**src/rtl/irq_sched.sv**
```systemverilog
`default_nettype none
// ============================================================================
//  Module      : irq_sched
//  Description : Synchronises W5300/SL811 interrupts, latches pending flags
//                and paces fixed-length request pulses onto the ZX bus.
//  Revision    : 1.0 - initial release
// ============================================================================
module irq_sched #(
    parameter int PULSE_LEN = 32,
    parameter int GAP_LEN   = 16
) (
    input  logic       clk,
    input  logic       rst,
    input  logic       w5300_int_n,
    input  logic       sl811_intrq,
    input  logic       ena_w5300_int,
    input  logic       ena_sl811_int,
    input  logic       ena_zxbus_int,
    input  logic       ack_wr,
    input  logic [1:0] ack_data,
    output logic [1:0] pending,
    output logic [1:0] src,
    output logic       int_req,
    output logic       busy
);

    localparam logic [1:0] c_IDLE  = 2'd0;
    localparam logic [1:0] c_PULSE = 2'd1;
    localparam logic [1:0] c_GAP   = 2'd2;

    localparam logic [7:0] c_PULSE_LD = 8'(PULSE_LEN - 1);
    localparam logic [7:0] c_GAP_LD   = 8'(GAP_LEN - 1);

    logic [1:0] sync1_q, sync1_d;
    logic [1:0] sync2_q, sync2_d;
    logic [1:0] dly_q,   dly_d;
    logic [1:0] warm_q,  warm_d;
    logic [1:0] pending_q, pending_d;
    logic [1:0] src_q,   src_d;
    logic [1:0] state_q, state_d;
    logic [7:0] cnt_q,   cnt_d;
    logic       int_req_q, int_req_d;
    logic       busy_q,  busy_d;

    logic [1:0] w_rise;
    logic [1:0] w_ena;
    logic [1:0] w_clr;

    // Edge detection stays masked until the edge flop holds a post-reset
    // sample, so a source already active at reset release never looks like
    // a fresh edge.
    always_comb begin
        sync1_d = {sl811_intrq, ~w5300_int_n};
        sync2_d = sync1_q;
        dly_d   = sync2_q;
        warm_d  = (warm_q == 2'd3) ? warm_q : warm_q + 2'd1;
        w_rise  = sync2_q & ~dly_q & {2{warm_q == 2'd3}};
        w_ena   = {ena_sl811_int, ena_w5300_int};
        w_clr   = ack_wr ? ack_data : 2'b00;
        // Set is OR-ed after the clear so it wins on a same-cycle collision.
        pending_d = ((pending_q & ~w_clr) | w_rise) & w_ena;
    end

    always_comb begin
        state_d = state_q;
        src_d   = src_q;
        cnt_d   = (cnt_q != 8'd0) ? cnt_q - 8'd1 : 8'd0;
        case (state_q)
            c_IDLE: begin
                if ((pending_q != 2'b00) && ena_zxbus_int) begin
                    state_d = c_PULSE;
                    cnt_d   = c_PULSE_LD;
                    src_d   = pending_q[0] ? 2'b01 : 2'b10;
                end
            end
            c_PULSE: begin
                if (!ena_zxbus_int || (cnt_q == 8'd0)) begin
                    state_d = c_GAP;
                    cnt_d   = c_GAP_LD;
                end
            end
            c_GAP: begin
                if (cnt_q == 8'd0) begin
                    state_d = c_IDLE;
                end
            end
            default: begin
                state_d = c_IDLE;
                cnt_d   = 8'd0;
            end
        endcase
        int_req_d = (state_d == c_PULSE);
        busy_d    = (state_d != c_IDLE);
    end

    always_ff @(posedge clk) begin
        if (rst) begin
            sync1_q   <= 2'b00;
            sync2_q   <= 2'b00;
            dly_q     <= 2'b00;
            warm_q    <= 2'd0;
            pending_q <= 2'b00;
            src_q     <= 2'b00;
            state_q   <= c_IDLE;
            cnt_q     <= 8'd0;
            int_req_q <= 1'b0;
            busy_q    <= 1'b0;
        end else begin
            sync1_q   <= sync1_d;
            sync2_q   <= sync2_d;
            dly_q     <= dly_d;
            warm_q    <= warm_d;
            pending_q <= pending_d;
            src_q     <= src_d;
            state_q   <= state_d;
            cnt_q     <= cnt_d;
            int_req_q <= int_req_d;
            busy_q    <= busy_d;
        end
    end

    assign pending = pending_q;
    assign src     = src_q;
    assign int_req = int_req_q;
    assign busy    = busy_q;

endmodule
`default_nettype wire

```
**config.mk**
```make
export PLATFORM = ihp-sg13g2
export DESIGN_NAME = irq_sched
export DESIGN_NICKNAME = d
export VERILOG_FILES = /design/src/rtl/irq_sched.sv
export SDC_FILE = /design/constraint.sdc
export NUM_CORES = 1
export LEC_CHECK = 0
export BUFFER_PORTS_ARGS = -buffer_cell sg13g2_buf_2
export CAP_MARGIN = 20
export CORE_MARGIN = 24
export CORE_UTILIZATION = 42
export CTS_BUF_LIST = sg13g2_buf_4
export CTS_CLUSTER_SIZE = 6
export DETAILED_ROUTE_END_ITERATION = 7
export PLACE_DENSITY = 0.64
export SETUP_SLACK_MARGIN = 0.15
export SKIP_CTS_REPAIR_TIMING = 1
export SYNTH_ARGS = -nofsm -noshare
export SYNTH_HDL_FRONTEND = slang
export SYNTH_SLANG_ARGS = --single-unit
```
**constraint.sdc**
```tcl
create_clock -name clk -period 3 [get_ports clk]
set_clock_uncertainty 0.1 [all_clocks]
set_input_delay 0.3 -clock clk [delete_from_list [all_inputs] [get_ports clk]]
set_output_delay 0.3 -clock clk [all_outputs]
set_load 0.02 [all_outputs]
```
==> results of run 1 <==
cell usage in the layout (no fill, tap or decap), drive strengths merged, types with 5 or more instances in the layout:
| cell type | count |
|---|---|
| nor2 | 10 |
| nand2 | 5 |
| o21ai | 5 |
| inv | 9 |
| a21oi | 16 |
| dfrbpq | 23 |
| nor3 | 7 |
| nor2b | 9 |
| buf | 22 |
| tiehi | 23 |
state kept, by name (all words and copies together), names as in the netlist:
name / count
dly_q: 2
pending: 2
warm_q: 2
busy: 1
int_req: 1
dly_d: 2
cnt_q: 8
sync1_q: 2
state_q: 1
src: 2
per-layer routing:
layer | wire length [µm] | up-vias | global-route usage [%]
Metal4 | 89 | 0 | 0
Metal2 | 1620 | 355 | 8.34
Metal1 | - | 457 | -
Metal3 | 1280 | 18 | 5.25
Metal5 | 0 | - | 0
report_power, final:
group | total (mW) | internal, mW | switching (mW)
registers | 0.454 | 0.442 | 0.0120
logic | 0.100 | 0.0429 | 0.0571
clock network | 0.130 | 0.0625 | 0.0669
cell type report:
type                       count  area (µm²)  share of cell area (%)
inverter                       8        43.5                    1.89
clock buffer                   5        72.6                    3.15
multi-input combinational     73         738                    32.0
sequential                    23        1130                    48.9
timing repair buffer          17         151                    6.54
tie                           23         167                    7.24
clock inverter                 1        5.44                   0.236
worst paths after layout:
| kind | startpoint | end | slack [ns] | depth (start not counted) |
|---|---|---|---|---|
| max reg2reg | cnt_q[0] | cnt_q[0] | 1.85 | 4 |
| min reg2reg | sync1_q[0] | dly_d[0] | 0.17 | 1 |
| max | cnt_q[0] | cnt_q[0] | 1.85 | 4 |
| min | w5300_int_n | sync1_q[0] | 0.12 | 2 |
cells in the mapped netlist (all sizes together):
master	instances	share of area (%)
dfrbpq	23	58
nor2	10	3.8
nand2	5	1.9
o21ai	5	2.3
or3	2	1.3
a221oi	1	0.75
nand2b	4	2.2
a21o	2	1.4
and2	1	0.47
tiehi	1	0.38
inv	8	2.3
or4	2	1.6
a22oi	4	2.2
buf	2	0.85
nor2b	9	4.2
nor3	7	3.3
nand3	1	0.47
nor4	4	3.9
a21oi	16	8.4
kinds of logic after synthesis:
family	Yosys count	share of synthesized area, %
buf+inv	10	3.10
simple gates	45	23.1
flops	23	58.3
other cells	1	0.376
compound gates	28	15.1
critical path, delay by kind of cell, from the launching register on:
kind | cells | cell delay, ns
and+or+nand+nor | 1 | 0.31
DFF | 1 | 0.23
AOI/OAI and AO/OA | 3 | 0.38
==> reports/qor.txt, run 1 <==
Routed Antenna Nets = 0
Syn Area/Cell = 18.1 µm²
Min Clock Period, post-route = 1.15 ns
WL/cell = 20.0 µm
GP Congestion = 0.510
Pre-Repair DR Iteration Count = 4
CTS tree = built
Cells after DPL = 144
CP peak stage delay = 0.31 ns
Max-Cap Viols = 0
cell-by-cell trace of the critical path = nor4_2 -> a21o_2 -> a21oi_2 -> a21oi_1
Mapped Area = 1930 µm²
core box area = 4350 µm²
Initial Util = 44.4%
global-route wire length before repair = 4920 µm
DRC violations left = 0
vias in the first global route = 851
hpwl dp = 2280 µm
worst hold path class = in2reg
synthesized flop and latch total = 23
critical path capture point type = flop
maximum clock insertion buffer count = 2
Buffers on Ports = 15
TNS Setup = 0 ns
crit share post-route = 38.5%
# H-tree levels = 2
WS Path Type = reg2reg
Cell Count, Final, Fillers Out = 150
CP required = 2.96 ns
Rel. slew slack = 86.1%
# IOs = 16
Area Growth Syn to Fin = 19.2%
largest net degree at the start of global routing = 9
Synthesis Warnings = 1
ANT cells = 0
Avg Vias per Cell = 5.53
Seq/Total Area, Yosys = 58.3%
CP max FO = 6
Final Max Tran Viols = 0
final std cell area, no fill = 2300 µm²
full die area = 13,400 µm²
LEAKAGE = 134 nW
CTS root buffer = buf_4
post-synth cell types = 25
clk slew on worst S/H paths = 0.04 ns
Num Clock Sinks = 23
Remaining Overflow, GRT = 0
initial antenna violation count = 0
Worst setup SP type = flop
Tot GR Track Use = 3.31%
Well-Tap Cells = 0
power after layout = 683 µW
Row Count = 17
number of fill cells = 258
Setup WS post-layout = 1.85 ns
final setup fails = 0
final core area utilization = 53.0%
Die X = 116 µm
status = finished, final reports clean
slowest CP cell = nor4_2
share of cells above drive strength 1 = 19.3%
Slew @ Worst Pin = 0.347 ns
Vias = 830
Placed Area = 2230 µm²
Final #Nets = 161
dpl ws = 1.77 ns
Final Hold Fails = 0
Die Ht = 116 µm
Power Density = 296 nW/µm²
clock buffer count from CTS = 5
pins over their fanout limit = 0
post-synthesis cell count = 107
worst hold slack = 0.118 ns
fmax = 0.866 GHz
RSZ-0062 raised after global routing = false
Worst Path Arrival = 1.12 ns
worst skew pair latency = 0.19 ns
WL final = 2990 µm
Initial DRC Count = 65
maximum VDD drop = 1.33 mV
(Power assumes the default switching activity.)
==> run 2: changes to the inputs <==
Settings changed: ABC_AREA from default to 1.
Clock period 3 ns to 1.17 ns, I/O delays scaled along.
==> run 2 against run 1 <==
- the run now ends with negative setup slack unresolved
- total power grew to 3.0 times the previous value
- clock power grew to 2.6 times the previous value
- global-route usage is 0.074 points higher
==> reports/qor.txt, run 2 <==
reg-to-reg startpoint = cnt_q[1]
initial antenna violation count = 0 (unchanged)
Worst setup SP type = flop
GP Congestion = 0.470 (-7.7%)
Slew @ Worst Pin = 0.224 ns (-0.123 ns)
Top delay family on crit path = simple AND/OR/NAND/NOR gates
Max-Cap Viols = 0 (unchanged)
fmax = 0.846 GHz (-2.3%)
cell-by-cell trace of the critical path = nor2_2 -> nand3_1 -> nor3_2 -> nand3_1 -> buf_2 -> nand2_2 -> nand2_2 -> nand2_2 -> nor2b_1 -> nor2b_1
CTS tree = built
# IOs = 16 (unchanged)
most frequent CP cell = nand2_2
most numerous cell in the Yosys netlist = dfrbpq_1
storage element area = 1130 µm² (+0.64%)
dominant synthesized flop cell = dfrbpq_1
Seq/Total Area, Yosys = 58.4% (about the same)
commonest non-fill, non-tap cell in the layout = tiehi
Cell Count, Final, Fillers Out = 183 (+22%)
global-route wire length before repair = 4870 µm (-1.0%)
Area Growth Syn to Fin = 32.2%
CP max FO = 4 (-2)
WL final = 3240 µm (+8.1%)
final setup fails = 6 (+6)
Setup crit start = cnt_q[1]
RSZ-0062 raised after global routing = true
hold path start = ack_data[1]
Cells after DPL = 161 (+12%)
core box area = 4350 µm² (unchanged)
Die X = 116 µm (about the same)
Avg Vias per Cell = 4.87 (-12%)
hpwl dp = 2370 µm (+4.1%)
Initial Util = 44.4% (about the same)
Vias = 892 (+7.5%)
TNS Setup = -0.0313 ns (-0.0313 ns)
Die Ht = 116 µm (about the same)
most frequent cells in the layout = tiehi, inv_1, dfrbpq_1
Routed Antenna Nets = 0 (unchanged)
Remaining Overflow, GRT = 0 (unchanged)
Well-Tap Cells = 0 (unchanged)
full die area = 13,400 µm² (about the same)
worst skew pair latency = 0.19 ns (about the same)
Worst Path Arrival = 1.15 ns (+0.03 ns)
Buffers on Ports = 15 (unchanged)
Row Count = 17 (unchanged)
largest cells by area after synthesis = dfrbpq_1, nor2b_1, nand2_1, inv_1, a21oi_1
Tot GR Track Use = 3.38% (+0.074 points)
maximum clock insertion buffer count = 2 (unchanged)
clk slew on worst S/H paths = 0.05 ns (about the same)
Final #Nets = 192 (+19%)
ANT cells = 0 (unchanged)
WS Path Type = reg2reg
Pre-Repair DR Iteration Count = 4 (unchanged)
status = finished with violations
Post-synth top cells = dfrbpq_1, inv_1, nand2_1, nor2b_1, a21oi_1
post-synth cell types = 20 (-20%)
Num Clock Sinks = 23 (unchanged)
Min Clock Period, post-route = 1.18 ns (+0.0269 ns)
Mapped Area = 1930 µm² (about the same)
Synthesis Warnings = 1 (unchanged)
Biggest register = cnt_q
LEAKAGE = 123 nW (-8.4%)
area of the multi-input gates = 697 µm² (-5.7%)
critical path capture point type = flop
Initial DRC Count = 38 (-42%)
slowest CP cell = dfrbpq_2
vias in the first global route = 864 (+1.5%)
post-synthesis cell count = 117 (+9.3%)
maximum VDD drop = 8.67 mV (+550%)
# H-tree levels = 2 (unchanged)
number of fill cells = 247 (-4.3%)
WL/cell = 17.7 µm (-11%)
CP peak stage delay = 0.20 ns (-0.11 ns)
clock buffer count from CTS = 5 (unchanged)
Final Hold Fails = 0 (unchanged)
critical path buffer and inverter count = 1 (+1)
share of cells above drive strength 1 = 22.4% (+3.1 points)
Setup WS post-layout = -0.0114 ns (-1.86 ns)
worst hold path class = in2reg
Power Density = 811 nW/µm² (+170%)
post-synth top area share = 58.4% (about the same)
DRC violations left = 0 (unchanged)
Final Max Tran Viols = 0 (unchanged)
largest net degree at the start of global routing = 9 (unchanged)
Syn Area/Cell = 16.5 µm² (-8.6%)
CP required = 1.14 ns (-1.82 ns)
crit share post-route = 101% (+62 points)
cell taking the most area after synthesis = dfrbpq_1
synthesized flop and latch total = 23 (unchanged)
failing checks = negative setup slack
CTS root buffer = buf_4
max reg flops = 8 (unchanged)
worst hold slack = 0.0868 ns (-0.0315 ns)
pins over their fanout limit = 0 (unchanged)
Rel. slew slack = 91.1% (+4.9 points)
## run 2: path summary, 6_finish.rpt
path                endpoint  slack [ns]  cells past startpoint
hold reg to reg     dly_d[0]        0.16                      1
setup / recovery    cnt_q[2]       -0.01                     10
setup reg to reg    cnt_q[2]       -0.01                     10
hold / removal    pending[1]        0.09                      4
## run 2: logic make-up (layout without fill, tap and decap cells)
group / count (synthesis) / count (layout) / synth area share (%)
AOI/OAI and AO/OA: 16 / 16 / 7.80
and+or+nand+nor: 55 / 55 / 25.3
buffers and inverters: 19 / 63 / 5.92
xor gates and xnor gates: 3 / 3 / 2.26
DFF: 23 / 23 / 58.4
other: 1 / 23 / 0.376
## run 2: area by class of cell
type                    count  share of cell area (%)
repair buffers             38                    14.6
inverters                  17                    3.70
multi-input cells          74                    27.3
tie cells                  23                    6.54
clock buffers               5                    2.84
flip-flops and latches     23                    44.4
clock inverters             3                   0.640
## run 2: where the power goes
group / internal [mW] / switching, mW
Sequential: 1.18 / 0.0289
Combinational: 0.276 / 0.245
Clock: 0.165 / 0.174
Total: 1.62 / 0.448
## run 2: layer usage
layer | GRT usage, % | vias up | routed length (µm)
Metal3 | 5.59 | 18 | 1350
Metal4 | 0 | 0 | 64
Metal1 | - | 501 | -
Metal2 | 8.24 | 373 | 1820
Metal5 | 0 | - | 0
## run 2: metrics by stage
| stage | setup WS, ns | power (mW) | area (µm²) | utilization [%] |
|---|---|---|---|---|
| finish | -0.0114 | 2.07 | 2550 | 58.7 |
| global route | -0.140 | 2.18 | 2550 | 58.7 |
| CTS | -0.00377 | 2.00 | 2370 | 54.4 |
| detailed placement | 0.0249 | 1.65 | 2280 | 52.4 |
| global placement | 0.0457 | 1.64 | 2280 | 52.4 |
| floorplan | 0.00703 | 1.56 | 2100 | - |
## run 2: tightest hold or removal path: cells and delay by family
kind / cells / cell delay [ns]
compound gates: 1 / 0.08
simple gates: 2 / 0.10
buf+inv: 1 / 0.05
==> run 3: changes to the inputs <==
Settings changed: REMOVE_ABC_BUFFERS from default to 1.
==> run 3 against run 2 <==
- the run still ends with negative setup slack unresolved
- clock-buffer cell count unchanged
- critical path depth down 1
- die area unchanged
- combinational power about the same
- register-to-register slack worse by 0.02 ns
- global-route usage about the same
- non-clock buffer count unchanged
- maximum frequency down 1.3%
- clock power down 4%
- sequential power about the same
- via count down 3.9%
- first-iteration DRC count down 7.9%
- critical path type unchanged
- critical endpoint is now cnt_q[3]
==> reports/qor.txt, run 3 (synthesis gave the netlist of run 2 again) <==
crit share post-route = 102% (+1.4 points)
Max-Cap Viols = 0 (unchanged)
Setup crit start = cnt_q[0]
Row Count = 17 (unchanged)
# IOs = 16 (unchanged)
clock buffer count from CTS = 5 (unchanged)
area of the multi-input gates = 702 µm² (+0.78%)
status = finished with violations
max reg flops = 8 (unchanged)
reg2reg end = cnt_q[3]
critical path capture point type = flop
LEAKAGE = 127 nW (+2.8%)
Die Ht = 116 µm (unchanged)
pins over their fanout limit = 0 (unchanged)
Register-to-Register Path Depth = 9 (-1)
CP endpoint = cnt_q[3]
most frequent cells in the layout = tiehi, dfrbpq_1, inv_1, buf_2, buf_1
Vias = 857 (-3.9%)
GP Congestion = 0.474 (+0.77%)
WL/cell = 17.7 µm (+0.32%)
core box area = 4350 µm² (unchanged)
CP max FO = 5 (+1)
Worst setup SP type = flop
final setup fails = 6 (unchanged)
number of fill cells = 241 (-2.4%)
dpl ws = -0.0171 ns (-0.0420 ns)
hpwl dp = 2410 µm (+1.6%)
Buffers on Ports = 15 (unchanged)
full die area = 13,400 µm² (unchanged)
Setup WS post-layout = -0.0274 ns (-0.0160 ns)
Remaining Overflow, GRT = 0 (unchanged)
share of cells above drive strength 1 = 21.0% (-1.4 points)
worst skew pair latency = 0.19 ns (about the same)
CTS root buffer = buf_4
global-route wire length before repair = 4920 µm (+0.88%)
WS Path Type = reg2reg
power after layout = 2.05 mW (-0.80%)
maximum VDD drop = 9.23 mV (+6.5%)
Initial Util = 44.4% (unchanged)
CTS tree = built
worst reg2reg setup slack = -0.03 ns (-0.02 ns)
Min Clock Period, post-route = 1.20 ns (+0.0160 ns)
RSZ-0062 raised after global routing = true
maximum clock insertion buffer count = 2 (unchanged)
Area Growth Syn to Fin = 31.2%
reg-to-reg startpoint = cnt_q[0]
Final Hold Fails = 0 (unchanged)
Final #Nets = 192 (unchanged)
Worst Path Arrival = 1.17 ns (+0.02 ns)
Well-Tap Cells = 0 (unchanged)
commonest non-fill, non-tap cell in the layout = tiehi
Biggest register = cnt_q
Num Clock Sinks = 23 (unchanged)
# H-tree levels = 2 (unchanged)
ANT cells = 0 (unchanged)
storage element area = 1130 µm² (-0.32%)
largest net degree at the start of global routing = 9 (unchanged)
vias in the first global route = 847 (-2.0%)
Final Max Tran Viols = 0 (unchanged)
Avg Vias per Cell = 4.73 (-2.9%)
WL final = 3210 µm (-0.77%)
Die X = 116 µm (unchanged)
Power Density = 810 nW/µm² (about the same)
initial antenna violation count = 0 (unchanged)
Slew @ Worst Pin = 0.210 ns (-0.0141 ns)
final std cell area, no fill = 2530 µm² (-0.78%)
Pre-Repair DR Iteration Count = 4 (unchanged)
CP required = 1.14 ns (about the same)
worst hold slack = 0.0123 ns (-0.0745 ns)
Tot GR Track Use = 3.36% (-0.022 points)
Rel. slew slack = 91.6% (+0.56 points)
Placed Area = 2280 µm² (unchanged)
fmax = 0.835 GHz (-1.3%)
Initial DRC Count = 35 (-7.9%)
Routed Antenna Nets = 0 (unchanged)
worst hold path class = in2reg
failing checks = negative setup slack
DRC violations left = 0 (unchanged)
clk slew on worst S/H paths = 0.04 ns (about the same)
run 3: changes by cell type in the layout (fill, tap and decap cells not counted), sizes merged:
cell         previous run  this run
inv                    20        18
dlygate4sd3             7         6
buf                    36        37
run 3: per-stage QoR:
step / setup TNS, ns / utilization (%) / instances
after floorplan: -1.09 / - / 137
after global placement: 0 / 52.4 / 162
after detailed placement: -0.0171 / 52.4 / 162
after CTS: -0.0584 / 54.2 / 168
after global routing: -1.04 / 58.2 / 181
final: -0.0856 / 58.2 / 181
run 3: layout make-up:
| class | count | area share, % |
|---|---|---|
| Tie cell | 23 | 6.59 |
| Clock inverter | 1 | 0.215 |
| Clock buffer | 5 | 2.87 |
| Inverter | 17 | 3.72 |
| Multi-Input combinational cell | 74 | 27.7 |
| Sequential cell | 23 | 44.6 |
| Timing Repair Buffer | 38 | 14.3 |
run 3: metal layers:
metal	global-route usage (%)	share of wire (%)	vias to the layer above	wire (µm)
Metal5	0	0	-	0
Metal4	0	0.93	0	30
Metal3	5.30	41	10	1320
Metal2	8.51	58	354	1860
Metal1	-	-	493	-
run 3: how the worst min path moves through the flow:
stage,startpoint,to,slack [ns],cells after the start
global placement,w5300_int_n,sync1_q[0],0.13,2
floorplan,rst,src[1],0.07,1
finish,rst,src[1],0.01,2
CTS,w5300_int_n,sync1_q[0],-0.07,2
detailed placement,w5300_int_n,sync1_q[0],0.14,2
global route,rst,src[1],0.01,2
run 3: where the power goes:
part | switching [mW] | internal, mW
Sequential | 0.0239 | 1.18
Combinational | 0.253 | 0.268
Clock | 0.168 | 0.160
run 3: worst max-delay path: stages, from the launching register on:
cell      delay [ns]
dfrbpq_2        0.19
nor2_2          0.06
nand3_1         0.10
nor3_2          0.10
nand3_1         0.12
buf_2           0.12
buf_1           0.09
nand3_1         0.05
nor2b_1         0.11
nor2b_1         0.05
